[src/rtl/led_shift_ctrl.sv]
// LED pattern stepper driven by edges of a sampled divided clock.
// Optional LED_BAR_EN turns mode 00 from hold into a bar-fill pattern.
module led_shift_ctrl #(
  parameter int LED_W = 16,
  parameter int CNT_W = 8
) (
  input  logic             clk,
  input  logic             rst_n,
  input  logic             clk_div,
  input  logic             en,
  input  logic [1:0]       mode,
  output logic [LED_W-1:0] led,
  output logic             step_tick,
  output logic [CNT_W-1:0] step_cnt
);

  typedef enum logic {
    LEFT  = 1'b0,
    RIGHT = 1'b1
  } dir_t;

  localparam logic [LED_W-1:0] ONE = LED_W'(1);

  dir_t             dir_q;
  dir_t             dir_d;
  logic             div_q;
  logic             tick;
  logic             hold_mode;
  logic             adv;
  logic             one_hot;
  logic [LED_W-1:0] nxt;

  assign tick = clk_div & ~div_q;

`ifdef LED_BAR_EN
  assign hold_mode = 1'b0;
`else
  assign hold_mode = (mode == 2'b00);
`endif

  assign adv     = tick & en & ~hold_mode;
  assign one_hot = (led != '0) &&
                   ((led & (led - ONE)) == '0);

  always_ff @(posedge clk or negedge rst_n) begin
    if (!rst_n) begin
      dir_q <= LEFT;
    end else begin
      dir_q <= dir_d;
    end
  end

  // next pattern and direction, only acted on during an advance
  always_comb begin
    nxt   = led;
    dir_d = dir_q;
    if (adv) begin
      unique case (1'b1)
        (mode == 2'b01): begin
          if (led == '0) nxt = ONE;
          else nxt = {led[LED_W-2:0], led[LED_W-1]};
        end
        (mode == 2'b10): begin
          if (led == '0) nxt = ONE;
          else nxt = {led[0], led[LED_W-1:1]};
        end
        (mode == 2'b11): begin
          if (!one_hot) begin
            nxt   = ONE;
            dir_d = LEFT;
          end else begin
            unique case (dir_q)
              LEFT: begin
                if (led[LED_W-1]) begin
                  nxt   = led >> 1;
                  dir_d = RIGHT;
                end else begin
                  nxt = led << 1;
                end
              end
              RIGHT: begin
                if (led[0]) begin
                  nxt   = led << 1;
                  dir_d = LEFT;
                end else begin
                  nxt = led >> 1;
                end
              end
            endcase
          end
        end
        (mode == 2'b00): begin
`ifdef LED_BAR_EN
          if (&led) nxt = '0;
          else nxt = (led << 1) | ONE;
`else
          nxt = led;
`endif
        end
      endcase
    end
  end

  // div_q resets high so clk_div already high at release is not a tick
  always_ff @(posedge clk or negedge rst_n) begin
    if (!rst_n) begin
      div_q     <= 1'b1;
      led       <= ONE;
      step_tick <= 1'b0;
      step_cnt  <= '0;
    end else begin
      div_q     <= clk_div;
      step_tick <= adv;
      if (adv) begin
        led      <= nxt;
        step_cnt <= step_cnt + CNT_W'(1);
      end
    end
  end

endmodule

[config.mk]
export PLATFORM = ihp-sg13g2
export DESIGN_NAME = led_shift_ctrl
export DESIGN_NICKNAME = d
export VERILOG_FILES = /design/src/rtl/led_shift_ctrl.sv
export SDC_FILE = /design/constraint.sdc
export NUM_CORES = 1
export LEC_CHECK = 0
export BUFFER_PORTS_ARGS = -buffer_cell sg13g2_buf_2
export CORE_MARGIN = 20
export CORE_UTILIZATION = 55
export CTS_CLUSTER_SIZE = 7
export DETAILED_ROUTE_END_ITERATION = 12
export HOLD_SLACK_MARGIN = 0.12
export PLACE_DENSITY = 0.78
export SYNTH_ARGS = -nofsm -noshare
export SYNTH_HDL_FRONTEND = slang
export SYNTH_SLANG_ARGS = --single-unit
export TNS_END_PERCENT = 30
[constraint.sdc]
create_clock -name clk -period 1.8 [get_ports clk]
set_clock_uncertainty 0.15 [all_clocks]
set_input_delay 0.36 -clock clk [delete_from_list [all_inputs] [get_ports clk]]
set_output_delay 0.36 -clock clk [all_outputs]
set_load 0.02 [all_outputs]
==> results, run 1 <==
- The flow ran to the end, and the final reports show no timing, DRC or antenna violations.
- The final hold violation count is 0.
- Yosys instantiated no cell more often than nand2_1.
- The most instantiated flip-flop cell in the synthesis netlist is dfrbpq_1.
- The fill cell instance count of the final layout is 323.
- The number of nets still failing antenna checks after routing is 0.
- The worst register-to-register path ends at led[11]$_DFFE_PN0P_.
- Of all nets on the critical path, the largest fanout is 7.
- The number of antenna violations at the first check in global routing came to 0.
- CTS built an H-tree with a depth of 2.
- The post-route cell area is 3760 µm².
- The post-synthesis register bit count is 27.
- The share of synthesized area in the top cell type comes to 38.1%.
- The class of the worst hold path is primary input to register.
- The number of clock buffers added by TritonCTS is 5.
- For this block, the initial DRC count from the detailed router was 145.
- The root buffer cell chosen for the clock tree is buf_4.
- The number of setup violations in the final report is 0.
- The worst-case IR drop observed on VDD is 0.00543 V.
- The reported leakage power is 156 nW.
- The post-route DRC violation count is 0.
- After clock tree synthesis, the clock-pin slew on the worst setup and hold paths is 0.05 ns.
- The first detailed-routing pass ran for 4 iterations.
- The critical path in this run is classified as register to register.
- The detail-routed via count per cell is 6.50.
- The top-level I/O count is 31.
- The number of vias after detailed routing is 1944.
- The worst stage delay on the critical path is 0.25 ns.
- Counting along the longest clock path gives a buffer depth of 2.
- The synthesized area is 3470 µm².
- The element type at the critical path end is a register.
- The data arrival time of the worst path is 1.56 ns.
- The depth of the most critical reg-to-reg path is 8.
- Summed over all failing endpoints, the final setup total negative slack is 0 ns.
- Buffers inserted to repair hold after CTS numbered 0.
- For hold timing, the worst endpoint is div_q$_DFF_PN1_.
- The share of final-layout standard cells stronger than drive strength 1 is 13.7%.
- The CTS tree is done.
- The die covers 14300 µm².
- Input and output buffers added on the ports amount to 30.
- Synthesis produced 250 cells.
- By count the netlist is led by 37 x nand2_1, 32 x inv_1, 31 x a22oi_1.
- The number of setup buffers added after CTS is 0.
- The startpoint of the worst hold path is clk_div.
- At the worst endpoint, the required time is 1.72 ns.
- Ranked by total cell area, the synthesized netlist is headed by dfrbpq_1 38%, a22oi_1 9.7%, nand2_1 7.7%.
- The sum of routed wire length over all layers is 6990 µm.
- The starting density of the core is 58.0%.
- The remaining global-route overflow is 0.
- The startpoint identified for the worst register-to-register timing path is led[1]$_DFFE_PN0P_.
- The minimum setup slack among reg-to-reg paths is 0.16 ns.
- The tap cell count is 0.
- The total placed instance area is 3680 µm².
- The congestion estimate from routability-driven global placement came to 0.489.
- The pin slew with the least headroom to its limit is 0.282 ns.
- A synthesized cell averages 13.9 µm².
- The synthesis-to-finish area growth is 8.31%.
- The area of the placeable core is 5990 µm².
- The final critical-path required period is 1.64 ns.
- Walking the worst path, the cells encountered are nand2b_2, nand2_1, nand4_1, nor4_2, buf_1, buf_1, nand3_1, a22oi_1.
- The post-synthesis cell type count is 31.
- The cell family contributing the most delay on the critical path is simple AND/OR/NAND/NOR gates.
- The number of global-route vias before repair is 1900.
- Setup repair after global routing left no endpoint under its margin.
- The latest clock arrival within the worst-skew pair is 0.20 ns.
- Of all cell types, the one taking the most synthesized area is dfrbpq_1.
- Among the stages of the critical path, the cell type that occurs most often is buf_1.
- The layout net count is 306.
- Gates resized during post-CTS repair numbered 0.
- The tool flagged a number of max-cap violations equal to 0.
- The number of buffers and inverters on the critical path is 2.
- Among all stages on the critical path, the largest delay is contributed by dfrbpq_1.
- The tree built by TritonCTS fans out to 27 sinks.
- The wire length of the first global-routing pass is 11500 µm.
- The number of antenna diodes in the final layout is 0.
- The number of stages on the worst hold path is 2.
- Row generation in the floorplan step produced 20 rows.
- The die width is 119 µm.
- The die height is 119 µm.
- The startpoint type of the worst setup path is a register.
- The share of the clock period used by the worst path after layout is 91.2%.
- Power spread over the standard cell area amounts to 504 nW/µm².
- The largest net degree at the start of global routing is 9.
- The relative slew slack is 88.7%.
- For this run, the number of Yosys warnings is 1.
- The fraction of the yosys area taken by sequential cells is 38.1%.
- The max-fanout violation count is 0.
- The all-layer global routing usage is 6.98%.
- The average wire per standard cell is 23.4 µm.
- The count of pins over their slew limit came to 0.
- Static timing analysis puts the maximum clock frequency at 609 MHz.
- Synthesis produced a netlist with a net count of 256.
- The HPWL after detailed placement is 5460 µm.
-- sequential cells by signal, summed over array words and instances (netlist names) --
name and count:
led 16, div_q 1, dir_q 1, step_cnt 8, step_tick 1
-- per-layer routing --
metal	global-route usage (%)	routed length [µm]	vias to the layer above
Metal2	17.4	3380	885
Metal1	-	-	975
Metal3	11.3	3230	84
Metal4	0	376	0
Metal5	0	0	-
-- worst reg2reg max path: stages (launching register included) --
cell      delay [ns]
dfrbpq_1        0.25
nand2b_2        0.18
nand2_1         0.06
nand4_1         0.16
nor4_2          0.17
buf_1           0.16
buf_1           0.16
nand3_1         0.14
a22oi_1         0.09
-- per-stage QoR --
step                      power (mW)  hold slack (ns)  worst slack (ns)  instances  utilization, %
after floorplan                 1.48            0.163             0.278        250               -
after global placement          1.66            0.121             0.229        293            61.5
after detailed placement        1.67            0.123             0.196        293            61.5
after global routing            1.99            0.130            0.0337        299            62.8
final                           1.89            0.133             0.158        299            62.8
after CTS                       1.90            0.130             0.173        299            62.8
-- how the worst max path moves through the flow --
stage | endpoint | slack [ns] | depth (start not counted) | start
2_1_floorplan | step_cnt[7]$_DFFE_PN0P_ | 0.28 | 9 | en
3_3_place_gp | led[11]$_DFFE_PN0P_ | 0.23 | 8 | led[1]$_DFFE_PN0P_
3_5_place_dp | led[11]$_DFFE_PN0P_ | 0.20 | 8 | led[1]$_DFFE_PN0P_
4_1_cts | led[11]$_DFFE_PN0P_ | 0.17 | 8 | led[1]$_DFFE_PN0P_
5_1_grt | led[11]$_DFFE_PN0P_ | 0.03 | 8 | led[1]$_DFFE_PN0P_
6_report | led[11]$_DFFE_PN0P_ | 0.16 | 8 | led[1]$_DFFE_PN0P_
-- cell type report --
| class | count | area (µm²) | area share (%) |
|---|---|---|---|
| clock buffers | 5 | 72.6 | 1.93 |
| clock inverters | 1 | 5.44 | 0.145 |
| inverters | 33 | 181 | 4.83 |
| multi-input cells | 174 | 1690 | 45.0 |
| flip-flops and latches | 27 | 1320 | 35.2 |
| repair buffers | 59 | 486 | 12.9 |
-- power by group --
part	internal, mW	switching, mW	total, mW
logic	0.230	0.339	0.570
registers	0.973	0.120	1.09
clock network	0.105	0.127	0.232
total	1.31	0.587	1.89
-- cell usage in the layout, fill, tap and decap left out --
cell type / synthesis / routed
and4_1: 1 / 1
buf_2: 1 / 32
buf_4: 3 / 5
nand3b_1: 1 / 1
and2_1: 3 / 3
inv_1: 32 / 33
nand4_1: 3 / 3
nor4_2: 1 / 1
nand2_1: 37 / 37
buf_1: 5 / 27
dfrbpq_1: 27 / 27
or4_1: 1 / 1
o21ai_1: 26 / 26
xor2_1: 5 / 5
nor3_2: 1 / 1
nand3_1: 22 / 22
nor3_1: 3 / 3
a221oi_1: 2 / 2
nand2b_1: 13 / 13
nor4_1: 2 / 2
or2_1: 1 / 1
xnor2_1: 6 / 6
nand2b_2: 1 / 1
and3_1: 2 / 2
nor2b_1: 1 / 1
inv_2: 1 / 1
a22oi_1: 31 / 31
nor2_1: 8 / 8
a21o_1: 3 / 3
-- logic make-up after synthesis --
logic type / count (synthesis) / synth area share, %
XOR/XNOR: 11 / 4.60
AO/OA/AOI/OAI: 62 / 18.4
AND/OR/NAND/NOR: 101 / 25.7
buffers and inverters: 49 / 13.2
flip-flops: 27 / 38.1
No activity file was read; power rests on OpenSTA's default activity.
==> inputs of run 2 (changes only) <==
CORE_UTILIZATION = 36   (was 55)
PLACE_DENSITY = unset   (was 0.78)
SLEW_MARGIN = 20   (was unset)
==> run 2 against run 1 <==
Hold slack got worse by 0.0024 ns. Critical path depth is the same. Setup slack improved by 0.027 ns. Global-route usage is 1.8 points lower. Via count down 3.1%. Clock power barely moved. Final cell count rose by 0.67%. Sequential cell count unchanged. Clock-buffer cell count is the same. Critical endpoint is now led[2]$_DFFE_PN0P_. Highest routed layer unchanged.
==> results, run 2 (synthesis results as in run 1) <==
- The run finished with clean final reports.
- The class of the worst hold path is register to register.
- The area of the placeable core is 9250 µm² (+55%).
- The largest fanout on the critical path is 7 (unchanged).
- The library cells used most frequently in the layout, excluding fill and tap cells, are 37 x nand2_1, 33 x inv_1, 32 x buf_2.
- The total die area is 19100 µm² (+34%).
- The flip-flop count of the largest register after layout came to 16 (unchanged).
- The wire length on Metal2 is 4020 µm (+19%).
- The power density relative to cell area is 504 nW/µm² (about the same).
- The all-layer global routing usage is 5.21% (-1.8 points).
- Setup repair after global routing left no endpoint under its margin.
- The latest clock arrival within the worst-skew pair came to 0.20 ns (about the same).
- The top-level I/O count came to 31 (unchanged).
- The number of cells upsized or downsized after cts is 0 (unchanged).
- The critical path in this run is classified as register to register.
- The clock-pin slew on the worst setup and hold paths is 0.06 ns (about the same).
- The worst path required time is 1.73 ns (about the same).
- The number of setup violations in the final report is 0 (unchanged).
- The share of the clock period used by the worst path after layout came to 89.7% (-1.5 points).
- The die width is 138 µm (+16%).
- The number of global-route vias before repair is 1825 (-3.9%).
- The depth of the CTS H-tree is 2 (unchanged).
- The length of the first detailed-routing pass in iterations was 4 (unchanged).
- The average wire per standard cell was 24.6 µm (+5.4%).
- The starting density of the core is 37.5% (-20 points).
- Leaving out fill and tap cells, the most frequent cell in the layout is nand2_1.
- The critical path goes through buf_1, nor2_1, a21o_1, nand4_1, nor4_2, buf_1, nand3_1, a22oi_1.
- The relative slew slack is 87.2% (-1.5 points).
- The worst setup path is captured at a register.
- The hold buffer count at CTS is 0 (unchanged).
- The remaining global-route overflow was 0 (unchanged).
- The clock root buffer master is buf_4.
- The data arrival time of the worst path is 1.54 ns (-0.02 ns).
- The number of buffers and inverters on the critical path came to 2 (unchanged).
- The max-fanout violation count came to 0 (unchanged).
- The layout net count was 308 (+0.65%).
- The clock sink count is 27 (unchanged).
- The family with the most delay on the worst path is simple AND/OR/NAND/NOR gates.
- The upper clock frequency limit is 619 MHz (+1.7%).
- The largest net degree at the start of global routing is 9 (unchanged).
- The final standard cell utilization of the core is 40.8% (-22 points).
- STA classifies the critical path startpoint as a register.
- The share of final-layout standard cells stronger than drive strength 1 is 13.6% (-0.091 points).
- The reported leakage power is 354 nW (+130%).
- The antenna cell count is 0 (unchanged).
- The number of vias after detailed routing came to 1884 (-3.1%).
- The die height came to 138 µm (+16%).
- The final critical-path required period is 1.61 ns (-0.0275 ns).
- The total placed instance area is 3700 µm² (+0.39%).
- The detail-routed via count per cell is 6.26 (-3.7%).
- TritonCTS built the clock tree.
- The HPWL after detailed placement was 5860 µm (+7.2%).
- The sum of routed wire length over all layers is 7410 µm (+6.1%).
- The setup TNS after final layout was 0 ns (unchanged).
- Counting stages on the worst path, the most repeated cell is buf_1.
- The number of rows in the core area is 25 (+25%).
- Counting flops per register, the top entry is led.
- Compared with the post-synthesis result, the final layout area differs by 8.73%.
- The tap cell count is 0 (unchanged).
- Among all stages on the critical path, the largest delay is contributed by nor4_2.
- The Metal3 layer wire length in the routed design was 3150 µm (-2.6%).
- The setup fix buffers added after clock tree synthesis is 0 (unchanged).
- The post-route DRC violation count was 0 (unchanged).
- The wire length of the first global-routing pass is 11500 µm (-0.56%).
- The number of buffers added by the clock tree synthesis step is 5 (unchanged).
- The final hold violation count came to 0 (unchanged).
- The largest voltage drop on the vdd net came to 0.00534 V (-1.7%).
- The wire length on Metal4 is 238 µm (-37%).
- The largest registers in the layout are led: 16 flops, step_cnt: 8 flops.
- The number of buffers added on ports is 30 (unchanged).
- The post-route cell area is 3770 µm² (+0.39%).
- The count of pins over their slew limit is 0 (unchanged).
- The max capacitance violation total was 0 (unchanged).
- The buffer depth of the longest clock path is 2 (unchanged).
- The pin slew with the least headroom to its limit is 0.321 ns (+0.0385 ns).
- The number of nets still failing antenna checks after routing is 0 (unchanged).
- The number of antenna violations at the first check in global routing came to 0 (unchanged).
- The first-iteration detailed-routing DRC count was 134 (-7.6%).
- The worst stage delay on the critical path came to 0.26 ns (about the same).
- The last weighted congestion value of the routability-driven placer is 0.479 (-2.2%).
## run 2: changes by cell type in the layout (fill, tap and decap cells not counted), sizes merged
cell,delta
buf,+2
## run 2: power breakdown
group          internal, mW  total, mW  switching [mW]
combinational         0.236      0.593           0.357
clock                 0.105      0.232           0.127
sequential            0.973       1.08           0.103
## run 2: metrics by stage
| stage | hold slack, ns | instances | power [mW] | setup slack [ns] |
|---|---|---|---|---|
| final | 0.130 | 301 | 1.90 | 0.186 |
| after global routing | 0.123 | 301 | 2.00 | 0.0496 |
| after CTS | 0.130 | 301 | 1.92 | 0.190 |
| after detailed placement | 0.123 | 295 | 1.69 | 0.208 |
| after global placement | 0.119 | 295 | 1.68 | 0.215 |
| after floorplan | 0.163 | 250 | 1.48 | 0.278 |
## run 2: routing by layer
metal   part of all wire (%)  GRT usage (%)
Metal4                   3.2              0
Metal2                    54           13.6
Metal3                    43           7.93
Metal5                     0              0
## run 2: final timing paths
path	start	slack, ns	cells past startpoint	endpoint
worst max register to register	led[1]$_DFFE_PN0P_	0.19	8	led[2]$_DFFE_PN0P_
min in group asynchronous	rst_n	0.25	1	led[9]$_DFFE_PN0P_
worst min-delay path	step_cnt[7]$_DFFE_PN0P_	0.13	1	step_cnt[7]$_DFFE_PN0P_
worst max-delay path	led[1]$_DFFE_PN0P_	0.19	8	led[2]$_DFFE_PN0P_
worst min register to register	step_cnt[7]$_DFFE_PN0P_	0.13	1	step_cnt[7]$_DFFE_PN0P_
max in group asynchronous	rst_n	0.85	3	step_cnt[3]$_DFFE_PN0P_
## run 2: worst reg2reg max path: stages (launching register included)
cell and delay (ns):
dfrbpq_1 0.20, buf_1 0.13, nor2_1 0.08, a21o_1 0.09, nand4_1 0.14, nor4_2 0.26
buf_1 0.22, nand3_1 0.15, a22oi_1 0.09
## run 2: cell type report
| type | instances | area (µm²) |
|---|---|---|
| sequential | 27 | 1320 |
| fill | 602 | 5480 |
| timing repair buffer | 61 | 501 |
| inverter | 33 | 181 |
| clock buffer | 5 | 72.6 |
| multi-input combinational | 174 | 1690 |
| clock inverter | 1 | 5.44 |
